[src/rtl/button_pkg.sv]
// +--------------------------------------------------------------------+
// | button_pkg : channel state encoding, synchronizer reset level and  |
// |              counter-width helper shared by the button reader.     |
// | Revision   : 1.0                                                   |
// +--------------------------------------------------------------------+
`default_nettype none

package button_pkg;

   typedef enum logic [1:0] {
      IDLE         = 2'd0,
      PRESS_WAIT   = 2'd1,
      HELD         = 2'd2,
      RELEASE_WAIT = 2'd3
   } chan_state_e;

   // Pins idle high, so the synchronizer wakes up reading "released".
   localparam logic c_SYNC_RST = 1'b1;

   function automatic int cnt_width(input int a, input int b);
      int m;
      m = (a > b) ? a : b;
      return $clog2(m + 1);
   endfunction

endpackage

`default_nettype wire

[src/rtl/debounce_channel.sv]
// +--------------------------------------------------------------------+
// | debounce_channel : one button - 2-FF synchronizer, debounce FSM,   |
// |                    registered level and press/release/long pulses. |
// | Optional         : BUTTON_LONGPRESS_EN adds the long-hold counter. |
// | Revision         : 1.0                                             |
// +--------------------------------------------------------------------+
`default_nettype none

module debounce_channel
   import button_pkg::*;
#(
   parameter int DEBOUNCE_CYCLES = 1000000,
   parameter int LONG_CYCLES     = 50000000
) (
   input  logic clk,
   input  logic rstn,
   input  logic btn_n_i,
   output logic pressed_o,
   output logic press_o,
   output logic release_o,
   output logic long_press_o
);

   localparam int              CW        = cnt_width(DEBOUNCE_CYCLES, LONG_CYCLES);
   localparam logic [CW-1:0]   c_DB_LAST = CW'(DEBOUNCE_CYCLES - 1);
   localparam logic [CW-1:0]   c_ONE     = CW'(1);

   logic          sync1_q, sync2_q;
   logic          w_sample;
   chan_state_e   state_q, state_d;
   logic [CW-1:0] cnt_q, cnt_d;
   logic          pressed_q, pressed_d;
   logic          press_q, press_d;
   logic          release_q, release_d;

   always_ff @(posedge clk) begin
      if (!rstn) begin
         sync1_q   <= c_SYNC_RST;
         sync2_q   <= c_SYNC_RST;
         state_q   <= IDLE;
         cnt_q     <= '0;
         pressed_q <= 1'b0;
         press_q   <= 1'b0;
         release_q <= 1'b0;
      end else begin
         sync1_q   <= btn_n_i;
         sync2_q   <= sync1_q;
         state_q   <= state_d;
         cnt_q     <= cnt_d;
         pressed_q <= pressed_d;
         press_q   <= press_d;
         release_q <= release_d;
      end
   end

   assign w_sample = ~sync2_q;

   // The terminal compare ends every count, so cnt never wraps.
   always_comb begin
      state_d   = state_q;
      cnt_d     = cnt_q;
      pressed_d = pressed_q;
      press_d   = 1'b0;
      release_d = 1'b0;
      case (state_q)
         IDLE: begin
            if (w_sample) begin
               state_d = PRESS_WAIT;
               cnt_d   = c_ONE;
            end else begin
               cnt_d   = '0;
            end
         end
         PRESS_WAIT: begin
            if (!w_sample) begin
               state_d = IDLE;
               cnt_d   = '0;
            end else if (cnt_q == c_DB_LAST) begin
               state_d   = HELD;
               cnt_d     = '0;
               pressed_d = 1'b1;
               press_d   = 1'b1;
            end else begin
               cnt_d = cnt_q + c_ONE;
            end
         end
         HELD: begin
            if (!w_sample) begin
               state_d = RELEASE_WAIT;
               cnt_d   = c_ONE;
            end
         end
         RELEASE_WAIT: begin
            if (w_sample) begin
               state_d = HELD;
               cnt_d   = '0;
            end else if (cnt_q == c_DB_LAST) begin
               state_d   = IDLE;
               cnt_d     = '0;
               pressed_d = 1'b0;
               release_d = 1'b1;
            end else begin
               cnt_d = cnt_q + c_ONE;
            end
         end
         default: begin
            state_d = IDLE;
            cnt_d   = '0;
         end
      endcase
   end

   assign pressed_o = pressed_q;
   assign press_o   = press_q;
   assign release_o = release_q;

`ifdef BUTTON_LONGPRESS_EN
   localparam logic [CW-1:0] c_LONG_LAST = CW'(LONG_CYCLES - 1);

   logic [CW-1:0] hold_q, hold_d;
   logic          long_q, long_d;
   logic [CW-1:0] w_hold_inc;

   assign w_hold_inc = hold_q + c_ONE;

   // A bounce back from RELEASE_WAIT keeps the count, so one hold gives one pulse.
   always_comb begin
      hold_d = hold_q;
      long_d = 1'b0;
      if ((state_q == PRESS_WAIT) && (state_d == HELD)) begin
         hold_d = '0;
      end else if (state_d == IDLE) begin
         hold_d = '0;
      end else if ((state_q == HELD) && (hold_q != c_LONG_LAST)) begin
         hold_d = w_hold_inc;
         long_d = (w_hold_inc == c_LONG_LAST);
      end
   end

   always_ff @(posedge clk) begin
      if (!rstn) begin
         hold_q <= '0;
         long_q <= 1'b0;
      end else begin
         hold_q <= hold_d;
         long_q <= long_d;
      end
   end

   assign long_press_o = long_q;
`else
   assign long_press_o = 1'b0;
`endif

endmodule

`default_nettype wire

[src/rtl/button_reader.sv]
// +--------------------------------------------------------------------+
// | button_reader : debounced level and event pulses for NUM_BTN       |
// |                 active-low pushbuttons, one channel per button.    |
// | Optional      : BUTTON_LONGPRESS_EN enables long_press pulses.     |
// | Revision      : 1.0                                                |
// +--------------------------------------------------------------------+
`default_nettype none

module button_reader #(
   parameter int NUM_BTN         = 4,
   parameter int DEBOUNCE_CYCLES = 1000000,
   parameter int LONG_CYCLES     = 50000000
) (
   input  logic               clk,
   input  logic               rstn,
   input  logic [NUM_BTN-1:0] btn_n_i,
   output logic [NUM_BTN-1:0] pressed_o,
   output logic [NUM_BTN-1:0] press_o,
   output logic [NUM_BTN-1:0] release_o,
   output logic [NUM_BTN-1:0] long_press_o
);

   for (genvar g = 0; g < NUM_BTN; g++) begin : g_chan
      debounce_channel #(
         .DEBOUNCE_CYCLES (DEBOUNCE_CYCLES),
         .LONG_CYCLES     (LONG_CYCLES)
      ) u_chan (
         .clk          (clk),
         .rstn         (rstn),
         .btn_n_i      (btn_n_i[g]),
         .pressed_o    (pressed_o[g]),
         .press_o      (press_o[g]),
         .release_o    (release_o[g]),
         .long_press_o (long_press_o[g])
      );
   end

endmodule

`default_nettype wire

[config.mk]
export PLATFORM = ihp-sg13g2
export DESIGN_NAME = button_reader
export DESIGN_NICKNAME = d
export VERILOG_FILES = /design/src/rtl/button_pkg.sv /design/src/rtl/debounce_channel.sv /design/src/rtl/button_reader.sv
export SDC_FILE = /design/constraint.sdc
export NUM_CORES = 1
export LEC_CHECK = 0
export BUFFER_PORTS_ARGS = -buffer_cell sg13g2_buf_2
export CAP_MARGIN = 15
export CORE_UTILIZATION = 25
export CTS_CLUSTER_SIZE = 4
export DETAILED_ROUTE_END_ITERATION = 10
export SYNTH_ARGS = -nofsm -noshare
export SYNTH_HDL_FRONTEND = slang
export SYNTH_SLANG_ARGS = --single-unit
[constraint.sdc]
create_clock -name clk -period 2.05 [get_ports clk]
set_clock_uncertainty 0.2 [all_clocks]
set_input_delay 0.3075 -clock clk [delete_from_list [all_inputs] [get_ports clk]]
set_output_delay 0.3075 -clock clk [all_outputs]
set_load 0.005 [all_outputs]
### Word level (Yosys, flattened, before mapping)

Index checks and enable logic that the tools add are counted.

| operators by class | value |
|---|---|
| add/sub/neg operators | 4 |
| eq/ne operators | 48 |
| multiplexer cells | 76 |
| reductions and logical operators | 24 |
| bitwise logic cells | 5 |

Operators by type and width:

| kind | number |
|---|---|
| 26-bit two-way mux | 16 |
| 26-bit case mux with 4 select lines | 4 |
| 26-bit by 1-bit adder with 26-bit output, second input constant | 4 |
| 26-bit by 20-bit == test with 1-bit output, second input constant | 4 |
| 2-bit two-way mux | 24 |
| 2-bit by 1-bit != test with 1-bit output, second input constant | 16 |
| 2-bit case mux with 4 select lines | 4 |
| 1-bit two-way mux | 24 |
| 5-bit AND reduction | 4 |
| 2-bit == test, second input constant | 8 |
| 2-bit != test, second input constant | 8 |
| 4-bit AND reduction | 4 |
| 3-bit by 1-bit != test with 1-bit output, second input constant | 4 |
| 3-bit != test, second input constant | 4 |
| 3-bit AND reduction | 4 |
| 3-bit OR reduction | 4 |
| 2-bit by 1-bit == test with 1-bit output, second input constant | 4 |
| 2-bit logical NOT | 4 |
| 1-bit case mux with 2 select lines | 4 |
| 2-bit nonzero test | 4 |
| 1-bit NOT | 5 |

| storage, ports and cells | value |
|---|---|
| logic and storage cells | 185 |
| output and inout bits | 16 |
| flip-flop bits (word level) | 132 |

### Logic depth before layout (Yosys ltp)

Gate-level depths: netlist of the first run.

| depth | value |
|---|---|
| word-level depth | 4 |
| mapped depth | 8 |
| gate-level depth less buffers | 5 |

### Modules after synthesis

A second synthesis of the first run with hierarchy kept.

| second synthesis, totals | value |
|---|---|
| cells, all modules | 883 |
| area, all modules | 13592.4 um^2 |

By module, submodules not included:

| module | area each (um^2) | cells an instance | seq. area each (um^2) | times used |
|---|---|---|---|---|
| debounce_channel (g_chan[2].u_chan) | 3514.2 | 233 | 1616.6 | 1 |
| debounce_channel (g_chan[1].u_chan) | 3470.6 | 231 | 1616.6 | 1 |
| debounce_channel (g_chan[3].u_chan) | 3349.3 | 216 | 1616.6 | 1 |
| debounce_channel (g_chan[0].u_chan) | 3258.4 | 203 | 1616.6 | 1 |

### Worst setup path after synthesis of the first run

No wires, ideal clock.

| path | value |
|---|---|
| path type | register to register |
| start | register g_chan[3].u_chan.cnt_q[0] |
| end | register g_chan[3].u_chan.cnt_q[22] |
| period minus slack after synthesis | 1.509 ns |
| path buffers | 3 |
| stages on the path, launching flop included | 9 |
| slack | 0.541 ns |
| arrival | 1.190 ns |
| cell sequence | dfrbpq_1 > buf_8 > nand4_1 > buf_2 > nor4_2 > and4_1 > buf_8 > and2_1 > mux2_1 |

| between the ends | value |
|---|---|
| word-level cells in the longest chain between the ends | 4 |
| elaborated cells on any way between the ends | 6 |

RTL lines:

| element | line | source |
|---|---|---|
| start: declaration | debounce_channel.sv:31 | `logic [CW-1:0] cnt_q, cnt_d;` |
| start signal: assignment | debounce_channel.sv:49 | `cnt_q <= cnt_d;` |
| 26-bit by 1-bit adder with 26-bit output or 26-bit by 20-bit == test with 1-bit output (tied branches) | n/a |  |
| 26-bit two-way mux * | debounce_channel.sv:78, debounce_channel.sv:97 |  |
| 26-bit two-way mux, on equally long branches | debounce_channel.sv:94, debounce_channel.sv:75 |  |
| 26-bit case mux with 4 select lines * | debounce_channel.sv:65 | `case (state_q)` |

Every way passes the cells marked *; elsewhere a longest branch is shown, timed or not.
A chain may end at the register's enable or synchronous reset.

==> run summary, run 1 <==
The filler cell count is 3845. The slew at the pin closest to its max-slew limit came out at roughly 0.46 ns. The number of search-and-repair iterations in the first detailed-routing pass is 4. The number of buffers created by CTS is 49. The cell type with the largest total area after synthesis is sg13g2_dfrbpq_1. The fraction of layout instances using a drive strength above 1 is 7.40%. The number of antenna violations at the first check in global routing is 0. Setup repair after global routing left no endpoint under its margin. The signal on the critical path passes through dlygate4sd3_1 -> buf_2 -> inv_1 -> buf_1 -> nor2_1 -> buf_1 -> nand4_1 -> a22oi_1. The fraction of the cycle the final worst path needs came out at about 85%. The netlist area before placement came out at 14400 um2.

TritonCTS built the clock tree. The class of the tightest hold or removal check is flop to flop. The number of placed I/O pins is 22. The worst setup path is captured at a flop. The total internal power is between 0.005 and 0.006 W. The finished layout holds around 1.1k standard cells, fillers aside.

The fmax came out at ~0.57 GHz. The proportion of power drawn by the clock network came out at between 40 and 50%. The critical path startpoint category is a primary input.

By area the synthesized netlist is led by sg13g2_dfrbpq_1 (45%), sg13g2_nand3_1 (4.9%), sg13g2_nor2_1 (4.7%), sg13g2_buf_1 (4.5%), sg13g2_nand4_1 (4.2%). The proportion of total power due to net switching came out at 15.4%. The routability congestion estimate is approximately 0.46. At the worst endpoint, the required time is between 2 and 2.5 ns. The tool flagged a number of max-cap violations equal to 0. Clock-pin slew was measured on the worst setup and hold paths at roughly 0.030 ns.

The worst relative slew slack came out at about four fifths. Sorting the synthesized cells by how often they occur yields sg13g2_dfrbpq_1 (132), sg13g2_nor2_1 (92), sg13g2_buf_1 (89). The slowest stage of the critical path belongs to the cell sg13g2_dlygate4sd3_1.

The wire length of the first global-routing pass is roughly 40000 um. The sum of net half-perimeters after detailed placement came out at 18500 um. From left edge to right edge, the die measures 275 um. The final layout contains routed wiring with a total length of 24900 um. The kind of cell with the highest combined delay on the critical path is buffers and inverters. The number of max-fanout violations in the final report came out at 1. The leakage dissipation came out at between 2000 and 3000 nW.

The average wire per standard cell came out at ~22 um. The area added between synthesis and finish is 15.3%. The post-route minimum period came out at roughly 1.7 ns. The number of buffers between clock root and the deepest sink came out at 3. For this block, the initial DRC count from the detailed router was roughly 460. The critical path is of the primary input to flop type. In this run the number of H-tree levels came out at 5. The global-route usage over all layers came out at 4.35%. Hold is met by a little over 0.06 ns. The antenna diode count is 0. sg13g2_dfrbpq_1 is the most common cell in the netlist.

The number of flip-flops and latches in the synthesized netlist is approximately 130. The net switching component of the power came out at between 0.001 and 0.0015 W. The die extent in y came out at 275 um.

The final net count came out at about 1.1k. The per-instance average area after synthesis came out at roughly 15 um2. The share of Yosys cell area claimed by the top area cell type is between 40% and 50%. The core box area came out at ~57000 um2. The final count of hold timing violations came out at 0. The portion of the post-synthesis area used by sequential elements is 45.0%. The share of power burned in combinational logic came out at under 10%.

The final route contains around 6.8k vias. Tap insertion was completed with 0 tapcells. The stage delay of the slowest cell on the critical path came out at approximately 0.35 ns. Among all flip-flop cells after synthesis, the most frequent one is sg13g2_dfrbpq_1. In the final routing, the length of wire on Metal2 measures around 13000 um.

The checks that failed: max-fanout violations. CTS saw 132 sinks. The via count of the first global-routing pass came out at 6703. The run finished, with violations left. The count of hold-fix buffers inserted at cts is 5.

In the routed design, unresolved DRC markers number 0. In the post-route analysis, the smallest setup slack over all paths is 0.303 ns. The tree is rooted in a sg13g2_buf_8. The largest net degree at the start of global routing is 17.

The power per cell area is around 420 nW/um2. The count of buffers from port buffering is 17. OpenSTA, run right after detailed placement, puts the worst setup slack at around 0.31 ns.

The clock insertion delay at the later pin of the skew report is about 0.37 ns. The total negative setup slack is 0 ns. The site row count is between 60 and 70.

The most numerous cell type found on the critical path is sg13g2_buf_1. The count of pins over their slew limit came out at 0. Sequential cells account for roughly half of the total power. The number of setup violations in the final report is 0. Together, buffers and inverters on the worst path number 5.

The distinct cell type count of the synthesized netlist is 33. The maximum fanout count along the critical path came out at 8. The number of cells after detailed placement came out at between 1k and 1.5k. The initial utilization of the core area, before any placement, comes to 25.2%.

The via count normalized by instance count is just over 6. Summed over all layers, the global routing overflow is 0. The floorplan die area came out at 75400 um2. Once layout is complete, the utilization of the core stands at a little under 30%.

For this run, the number of Yosys warnings is 1. The post-CTS setup buffer count is 0. Detailed routing placed a total of approximately 11000 um of wire on Metal3.

The Metal4 layer wire length in the routed design is ~910 um. In the synthesized netlist, the number of instances is around 960. The data arrival time of the critical path is 1.79 ns.

In this run, post-CTS repair resized a total of 0 instances. The antenna violation net count after detailed routing is 0. The maximum vdd drop came out at roughly 6.0 mV.
==> state kept, by name (all words and copies together), names as in the netlist <==
name and count:
g_chan.u_chan.press_o 4, g_chan.u_chan.release_o 4, g_chan.u_chan.sync2_q 4, g_chan.u_chan.cnt_q 104, g_chan.u_chan.state_q 8, g_chan.u_chan.pressed_o 4
g_chan.u_chan.sync1_q 4
==> stage by stage <==
step | total power (W) | area, um2
floorplan | 0.00366 | 15300
global placement | 0.00368 | 14900
detailed placement | 0.00369 | 14900
CTS | 0.00700 | 16600
global route | 0.00715 | 16600
finish | 0.00695 | 16600
==> routing by layer <==
layer | vias up | part of all wire, % | global-route usage [%]
Metal1 | 3598 | - | -
Metal2 | 3017 | 53 | 10.7
Metal3 | 156 | 44 | 7.01
Metal4 | 0 | 3.7 | 0.113
Metal5 | - | 0 | 0
==> worst paths after layout <==
path                                   from                          to  slack (ns)  depth (start not counted)
hold / removal     g_chan[1].u_chan.sync1_q    g_chan[1].u_chan.sync2_q        0.06                          1
hold reg to reg    g_chan[1].u_chan.sync1_q    g_chan[1].u_chan.sync2_q        0.06                          1
setup reg to reg  g_chan[0].u_chan.cnt_q[0]  g_chan[0].u_chan.cnt_q[17]        0.32                          6
setup / recovery                       rstn  g_chan[1].u_chan.cnt_q[24]        0.30                          8
==> cells by family (layout without fill, tap and decap cells) <==
group	after synthesis	after routing	share of synthesized area [%]
AO/OA/AOI/OAI	131	131	8.95
XOR/XNOR	36	36	3.64
buffers and inverters	156	168	8.09
flip-flops	132	132	45.0
multiplexers	7	7	0.885
other	2	136	0.101
AND/OR/NAND/NOR	498	498	33.3
==> area by class of cell <==
cell class | count | area [um2] | area share, %
inverters | 42 | 229 | 1.38
repair buffers | 73 | 626 | 3.78
clock inverters | 4 | 21.8 | 0.132
flip-flops and latches | 132 | 6470 | 39.1
multi-input cells | 672 | 6720 | 40.6
tie cells | 136 | 987 | 5.96
clock buffers | 49 | 1500 | 9.09
==> power by group through the flow <==
stage | Clock (W) | Sequential, W | Combinational, W
floorplan | 0 | 0.00356 | 0.0000988
global route | 0.00346 | 0.00355 | 0.000142
global placement | 0 | 0.00357 | 0.000113
CTS | 0.00333 | 0.00355 | 0.000121
detailed placement | 0 | 0.00357 | 0.000115
finish | 0.00328 | 0.00355 | 0.000124
==> cells in the final DEF, fill, tap and decap left out, drive strengths merged <==
cell type and instances:
or2 6, or4 12, nand4 56, nand2 70, a21o 10, nand3b 8
nor2b 17, dfrbpq 132, and2 19, nand3 78, nor3 41, and4 13
inv 46, o21ai 47, xnor2 18, mux2 7, or3 16, tiehi 132
dlygate4sd3 5, xor2 18, nor4 36, a22oi 31, a21oi 42, tielo 4
nor2 92, and3 9, nand2b 25, buf 117, a221oi 1
(Power assumes the default switching activity.)
==> run 2, diff against run 1 <==
- REMOVE_ABC_BUFFERS: default -> 1
==> run 2 against run 1 <==
Compared with the run above:
- via count decreased by 0.24%
- the flow still finishes with violations (max-fanout violations)
- clock power about the same
- largest power group unchanged
- worst hold slack lost 0.035 ns
==> run summary, run 2 (synthesis results as in run 1) <==
TritonCTS built the clock tree. The final reports fail on max-fanout violations. The clock insertion delay at the later pin of the skew report is 0.37 ns (about the same). The number of buffers between clock root and the deepest sink is 3 (unchanged). The floorplan die width came out at 275 um (unchanged). The sum of net half-perimeters after detailed placement was 18300 um (-1.2%). The fmax came out at 0.573 GHz (+0.18%). The detailed-route via count is 6755 (-0.24%). The final count of hold timing violations is 0 (unchanged). The leakage dissipation came out at 2590 nW (+0.17%). The final net count is 1114 (+0.18%). The cell area after layout is 16600 um2 (+0.34%). The number of sinks on the clock net came out at 132 (unchanged). The area of placed instances is 15000 um2 (+0.49%). The number of cells after detailed placement is 1053 (+0.29%). The fraction of the cycle the final worst path needs is 85.1% (-0.15 points). The number of max-fanout violations in the final report came out at 1 (unchanged). The global-route usage over all layers came out at 4.36% (+0.010 points). The starting density of the core came to 25.2% (unchanged).

The number of antenna violations at the first check in global routing came out at 0 (unchanged). The number of buffers created by CTS came out at 49 (unchanged). The routability congestion estimate is 0.454 (-0.94%). The core box area was 56900 um2 (unchanged). The slew at the pin closest to its max-slew limit is 0.417 ns (-0.0445 ns). The data arrival time of the critical path came out at 1.79 ns (about the same). The max-capacitance violation count is 0 (unchanged). The fraction of layout instances using a drive strength above 1 is 7.93% (+0.53 points). The number of flip-flops in the largest register came to 104 (unchanged).

The library cells used most frequently in the layout, excluding fill and tap cells, are sg13g2_dfrbpq_1 (132), sg13g2_tiehi (132), sg13g2_nor2_1 (92), sg13g2_nand3_1 (78), sg13g2_nand2_1 (70). The run finished, with violations left. The number of placed I/O pins was 22 (unchanged). The count of buffers from port buffering came to 17 (unchanged). The worst relative slew slack came out at 83.3% (+1.8 points).

The via count of the first global-routing pass came out at 6775 (+1.1%). The number of setup violations in the final report came out at 0 (unchanged). The setup slack of the critical path after layout is 0.306 ns (+0.00313 ns). The H-tree depth reported by CTS is 5 (unchanged). The maximum fanout count along the critical path is 8 (unchanged).

By startpoint and endpoint, the worst setup path is classified as flop to flop. The post-detailed-routing wire length came out at 24500 um (-1.5%). The floorplan die area is 75400 um2 (unchanged). The count of pins over their slew limit came to 0 (unchanged). The antenna violation net count after detailed routing is 0 (unchanged). The die extent in y is 275 um (unchanged). The largest net degree at the start of global routing came out at 17 (unchanged).

The post-route non-filler standard cell count is 1110 (+0.18%). The sum of internal, switching and leakage power was 0.00694 W (-0.26%). The average wire per standard cell is 22.1 um (-1.7%). The register with the most flip-flops in the final layout is g_chan.u_chan.cnt_q. The antenna diode count is 0 (unchanged). In the final layout, the registers with the most flip-flops are g_chan.u_chan.cnt_q: 104 flops, g_chan.u_chan.state_q: 8 flops. The inserted tap cell count came out at 0 (unchanged). The via count normalized by instance count is 6.09 (-0.42%).

Setup repair after global routing left no endpoint under its margin. The number of search-and-repair iterations in the first detailed-routing pass was 4 (unchanged). The critical path startpoint category is a flop. The pre-CTS worst setup slack came to 0.327 ns (+0.0212 ns). The power per cell area is 418 nW/um2 (-0.59%). STA classifies the critical path endpoint as a flop. The clock transition at the registers of the reported paths was 0.03 ns (about the same). The wire length of the first global-routing pass came out at 40700 um (+0.87%).

The post-CTS setup buffer count came out at 0 (unchanged). The final routed DRC violation total came to 0 (unchanged). The site row count is 63 (unchanged). The maximum vdd drop came out at 9.64 mV (+61%).

The post-route minimum period came out at 1.74 ns (-0.00313 ns). The required arrival time at the worst endpoint came out at 2.09 ns (about the same). The total congestion overflow after global routing was 0 (unchanged).

The worst hold path belongs to the class primary input to flop. The violation count after the first detailed-route iteration came to 393 (-15%). The root buffer cell chosen for the clock tree is sg13g2_buf_8. Compared with the post-synthesis result, the final layout area differs by 15.7%.
run 2: cell count changes in the layout (fill, tap and decap cells not counted), sizes merged:
cell         delta
buf             +3
dlygate4sd3     -1
run 2: where the power goes:
part / switching, W / internal [W] / total [W]
combinational: 0.0000815 / 0.0000449 / 0.000126
clock: 0.000947 / 0.00232 / 0.00326
sequential: 0.0000239 / 0.00352 / 0.00355
total: 0.00105 / 0.00588 / 0.00694
run 2: metal layers:
layer / up-vias / global-route usage (%) / wire length (um)
Metal3: 118 / 6.57 / 10300
Metal4: 0 / 0 / 506
Metal5: - / 0 / 0
Metal2: 3023 / 11.4 / 13700
Metal1: 3614 / - / -
run 2: final cells by class:
type / instances / area (um2)
flip-flops and latches: 132 / 6470
fillers: 3807 / 40300
inverters: 42 / 229
multi-input cells: 672 / 6720
tie cells: 136 / 987
clock inverters: 4 / 21.8
repair buffers: 75 / 682
clock buffers: 49 / 1500
run 2: worst paths after layout:
path                                  start                    endpoint  slack [ns]  cells after the start
setup / recovery  g_chan[1].u_chan.cnt_q[0]  g_chan[1].u_chan.cnt_q[14]        0.31                      6
hold / removal                         rstn   g_chan[0].u_chan.cnt_q[6]        0.03                      3
setup reg to reg  g_chan[1].u_chan.cnt_q[0]  g_chan[1].u_chan.cnt_q[14]        0.31                      6
hold reg to reg    g_chan[0].u_chan.sync1_q    g_chan[0].u_chan.sync2_q        0.07                      1
run 2: stage by stage:
stage                     hold WS (ns)  utilization (%)  TNS, ns
final                           0.0264             29.2        0
after global routing            0.0108             29.2        0
after CTS                      0.00125             29.2        0
after detailed placement        0.0597             26.4        0
after global placement          0.0560             26.4        0
after floorplan                 0.0517                -    -2.11
run 2: timing repair:
action | 4_1_cts | 5_1_grt
resized for setup | 0 | 0
hold buffers | 4 | 0
endpoints found under the hold margin | 4 | 0
setup endpoints to repair | 0 | 0
run 2: worst max-delay path, cell delays in order (launching register included):
cell             delay (ns)
sg13g2_dfrbpq_1        0.25
sg13g2_nand4_1         0.33
sg13g2_nor4_2          0.39
sg13g2_buf_1           0.17
sg13g2_nand2_1         0.07
sg13g2_or3_1           0.14
sg13g2_a22oi_1         0.08
==> run 3, diff against run 2 <==
- CELL_PAD_IN_SITES_DETAIL_PLACEMENT: default -> 0
- CELL_PAD_IN_SITES_GLOBAL_PLACEMENT: default -> 1
- PLACE_DENSITY_LB_ADDON: default -> 0.1
==> run 3 against run 2 <==
Compared with the run above:
- the flow still finishes with violations (max-fanout violations)
- sequential power about the same
- cell area about the same
- routed wire length grew 15%
- first-iteration DRC count is 18% lower
- critical endpoint is now g_chan[0].u_chan.cnt_q[25]
- largest power group unchanged
==> run summary, run 3 (synthesis results as in run 1) <==
The setup path with the least slack is of type flop to flop. The wire length of the first global-routing pass came out at 45200 um (+11%). The violation count after the first detailed-route iteration came to 322 (-18%). The number of max-fanout violations in the final report was 1 (unchanged). The number of setup violations in the final report was 0 (unchanged). Leaving out fill and tap cells, the most frequent cells in the layout are sg13g2_dfrbpq_1 (132), sg13g2_tiehi (132), sg13g2_nor2_1 (91), sg13g2_nand3_1 (78), sg13g2_nand2_1 (70). The number of search-and-repair iterations in the first detailed-routing pass is 6 (+2). The total Metal3 wirelength after detailed routing is 13000 um (+26%). The cell at the root of the clock tree is sg13g2_buf_8. The total internal power came to 0.00588 W (about the same). The number of buffers created by CTS came out at 49 (unchanged). The share of total power in sequential cells is 50.7% (-0.4 points).

The maximum vdd drop came out at 10.6 mV (+10%). The area added between synthesis and finish is 15.6% (about the same). The leakage dissipation came out at 2570 nW (-0.65%).

The antenna violation net count after detailed routing is 0 (unchanged). The required arrival time at the worst endpoint is 2.10 ns (about the same). Setup repair after global routing left no endpoint under its margin. The total congestion overflow after global routing came out at 0 (unchanged). The Metal4 layer wire length in the routed design came out at 237 um (-53%).

The slack of the worst reg-to-reg path came out at 0.32 ns (about the same). TritonCTS built the clock tree. The cell depth of the worst flop-to-flop path came out at 5 (-1).

The average wire per standard cell came out at 25.3 um (+15%). The class of the tightest hold or removal check is flop to flop. The fraction of layout instances using a drive strength above 1 is 7.89% (-0.036 points).

The post-CTS setup buffer count came to 0 (unchanged). The capture instance of the worst register-to-register path is g_chan[0].u_chan.cnt_q[25]. The critical path goes through nand4_1 -> or3_1 -> nor4_2 -> and4_1 -> o21ai_1. The largest net degree at the start of global routing came out at 17 (unchanged).

The footprint of the multi-input gates was 6720 um2 (about the same). The proportion of total power due to net switching came out at 15.8% (+0.66 points). The start point of the critical path is g_chan[0].u_chan.cnt_q[0].

The final reports fail on max-fanout violations. The count of pins over their slew limit is 0 (unchanged). The floorplan die area was 75400 um2 (unchanged). The global-route usage over all layers is 5.01% (+0.65 points).

The proportion of power drawn by the clock network came out at 47.5% (+0.4 points). The final core utilization is 29.2% (about the same). The fmax came out at 0.578 GHz (+0.77%). The share of power burned in combinational logic came out at 1.8% (about the same). The register with the most flip-flops in the final layout is g_chan.u_chan.cnt_q. The number of flip-flops in the largest register is 104 (unchanged). The antenna diode count is 0 (unchanged).

The number of placed I/O pins is 22 (unchanged). The H-tree depth reported by CTS came to 5 (unchanged). The flow ran to the end, but the final reports show violations. The max-capacitance violation count is 0 (unchanged). The core box area came to 56900 um2 (unchanged). The register area was 6470 um2 (unchanged). The largest registers in the layout are g_chan.u_chan.cnt_q: 104 flops, g_chan.u_chan.state_q: 8 flops. The filler cell count is 3892 (+2.2%). The total negative setup slack came out at 0 ns (unchanged). The clock transition at the registers of the reported paths was 0.03 ns (about the same). STA classifies the critical path endpoint as a flop. The final count of hold timing violations came out at 0 (unchanged). The via count normalized by instance count is 5.98 (-1.7%). The die extent in y came to 275 um (unchanged). The net switching component of the power is 0.00111 W (+5.1%). The sum of net half-perimeters after detailed placement is 21000 um (+15%).

The worst register-to-register path begins at g_chan[0].u_chan.cnt_q[0]. The maximum fanout count along the critical path came out at 6 (-2). The number of sinks on the clock net is 132 (unchanged). The number of buffers between clock root and the deepest sink is 3 (unchanged). The site row count came out at 63 (unchanged). The post-route minimum period was 1.73 ns (-0.0133 ns). The floorplan die width is 275 um (unchanged).

The inserted tap cell count came out at 0 (unchanged). The slew at the pin closest to its max-slew limit came out at 0.420 ns (+0.00245 ns). The starting density of the core is 25.2% (unchanged). The routability congestion estimate came out at 0.457 (+0.77%). The most critical setup path has its endpoint at g_chan[0].u_chan.cnt_q[25]. The detailed-route via count came to 6671 (-1.2%). The post-detailed-routing wire length came out at 28200 um (+15%).

The stage delay of the slowest cell on the critical path came to 0.32 ns (-0.07 ns). The number of cells after detailed placement is 1058 (+0.47%). The number of antenna violations at the first check in global routing is 0 (unchanged). The largest individual stage delay along the critical path comes from the cell sg13g2_nand4_1. The count of buffers from port buffering is 17 (unchanged). The power per cell area came to 421 nW/um2 (+0.77%).

The fraction of the cycle the final worst path needs came to 84.4% (-0.65 points). The worst relative slew slack is 83.3% (-0.098 points). The data arrival time of the critical path came out at 1.78 ns (about the same). The wire length on Metal2 was 15000 um (+9.2%).

The final net count came out at 1119 (+0.45%). The worst setup path is launched from a flop. The post-route non-filler standard cell count came out at 1115 (+0.45%). The clock insertion delay at the later pin of the skew report is 0.37 ns (about the same).

The via count of the first global-routing pass was 6989 (+3.2%). The final routed DRC violation total came to 0 (unchanged).
-- run 3: changes by cell type in the layout (fill, tap and decap cells not counted) --
cell           before  now
sg13g2_buf_1       45   51
sg13g2_buf_2       21   24
sg13g2_buf_4        2    0
sg13g2_buf_8       36   34
sg13g2_nor2_1      92   91
sg13g2_nor2_2       0    1
-- run 3: power by group through the flow --
| stage | registers [W] | logic [W] | clock network, W |
|---|---|---|---|
| final | 0.00354 | 0.000126 | 0.00332 |
| after floorplan | 0.00356 | 0.0000794 | 0 |
| after CTS | 0.00354 | 0.000126 | 0.00339 |
| after global routing | 0.00355 | 0.000148 | 0.00353 |
| after detailed placement | 0.00357 | 0.000120 | 0 |
| after global placement | 0.00357 | 0.000122 | 0 |
-- run 3: metrics by stage --
stage	cell area, um2	hold WS (ns)	setup WS [ns]	total power (W)
2_1_floorplan	14400	0.0517	-0.280	0.00364
3_3_place_gp	15000	0.0573	0.133	0.00370
3_5_place_dp	15000	0.0567	0.200	0.00369
4_1_cts	16600	0.0501	0.187	0.00706
5_1_grt	16600	0.0643	0.138	0.00723
6_report	16600	0.0596	0.319	0.00699
-- run 3: worst max-delay path, delay by kind of cell, from the launching register on --
family | cells | cell delay (ns)
flip-flops | 1 | 0.23
AND/OR/NAND/NOR | 4 | 1.14
AO/OA/AOI/OAI | 1 | 0.06
-- run 3: worst min path at each step --
stage                                        start  cells past startpoint                          to  slack (ns)
after floorplan           g_chan[0].u_chan.sync1_q                      1    g_chan[0].u_chan.sync2_q        0.05
after global placement    g_chan[0].u_chan.sync1_q                      1    g_chan[0].u_chan.sync2_q        0.06
after detailed placement  g_chan[0].u_chan.sync1_q                      1    g_chan[0].u_chan.sync2_q        0.06
after CTS                                     rstn                      3  g_chan[0].u_chan.cnt_q[10]        0.05
after global routing                          rstn                      3    g_chan[0].u_chan.sync2_q        0.06
final                     g_chan[0].u_chan.sync1_q                      1    g_chan[0].u_chan.sync2_q        0.06
-- run 3: per-layer routing --
| metal | track usage (%) | part of all wire [%] | vias to the layer above |
|---|---|---|---|
| Metal5 | 0 | 0 | - |
| Metal4 | 0 | 0.84 | 0 |
| Metal3 | 8.54 | 46 | 54 |
| Metal2 | 11.8 | 53 | 3007 |
| Metal1 | - | - | 3610 |
-- run 3: layout make-up --
type | instances | share of cell area [%]
clock buffers | 49 | 9.06
multi-input cells | 672 | 40.5
flip-flops and latches | 132 | 38.9
clock inverters | 4 | 0.131
inverters | 42 | 1.38
tie cells | 136 | 5.94
repair buffers | 80 | 4.08
-- run 3: repair_timing --
item                                   in CTS  in global routing
setup endpoints to repair                   0                  2
gates resized for setup                     0                  1
endpoints found under the hold margin       4                  0
hold buffers                                4                  0
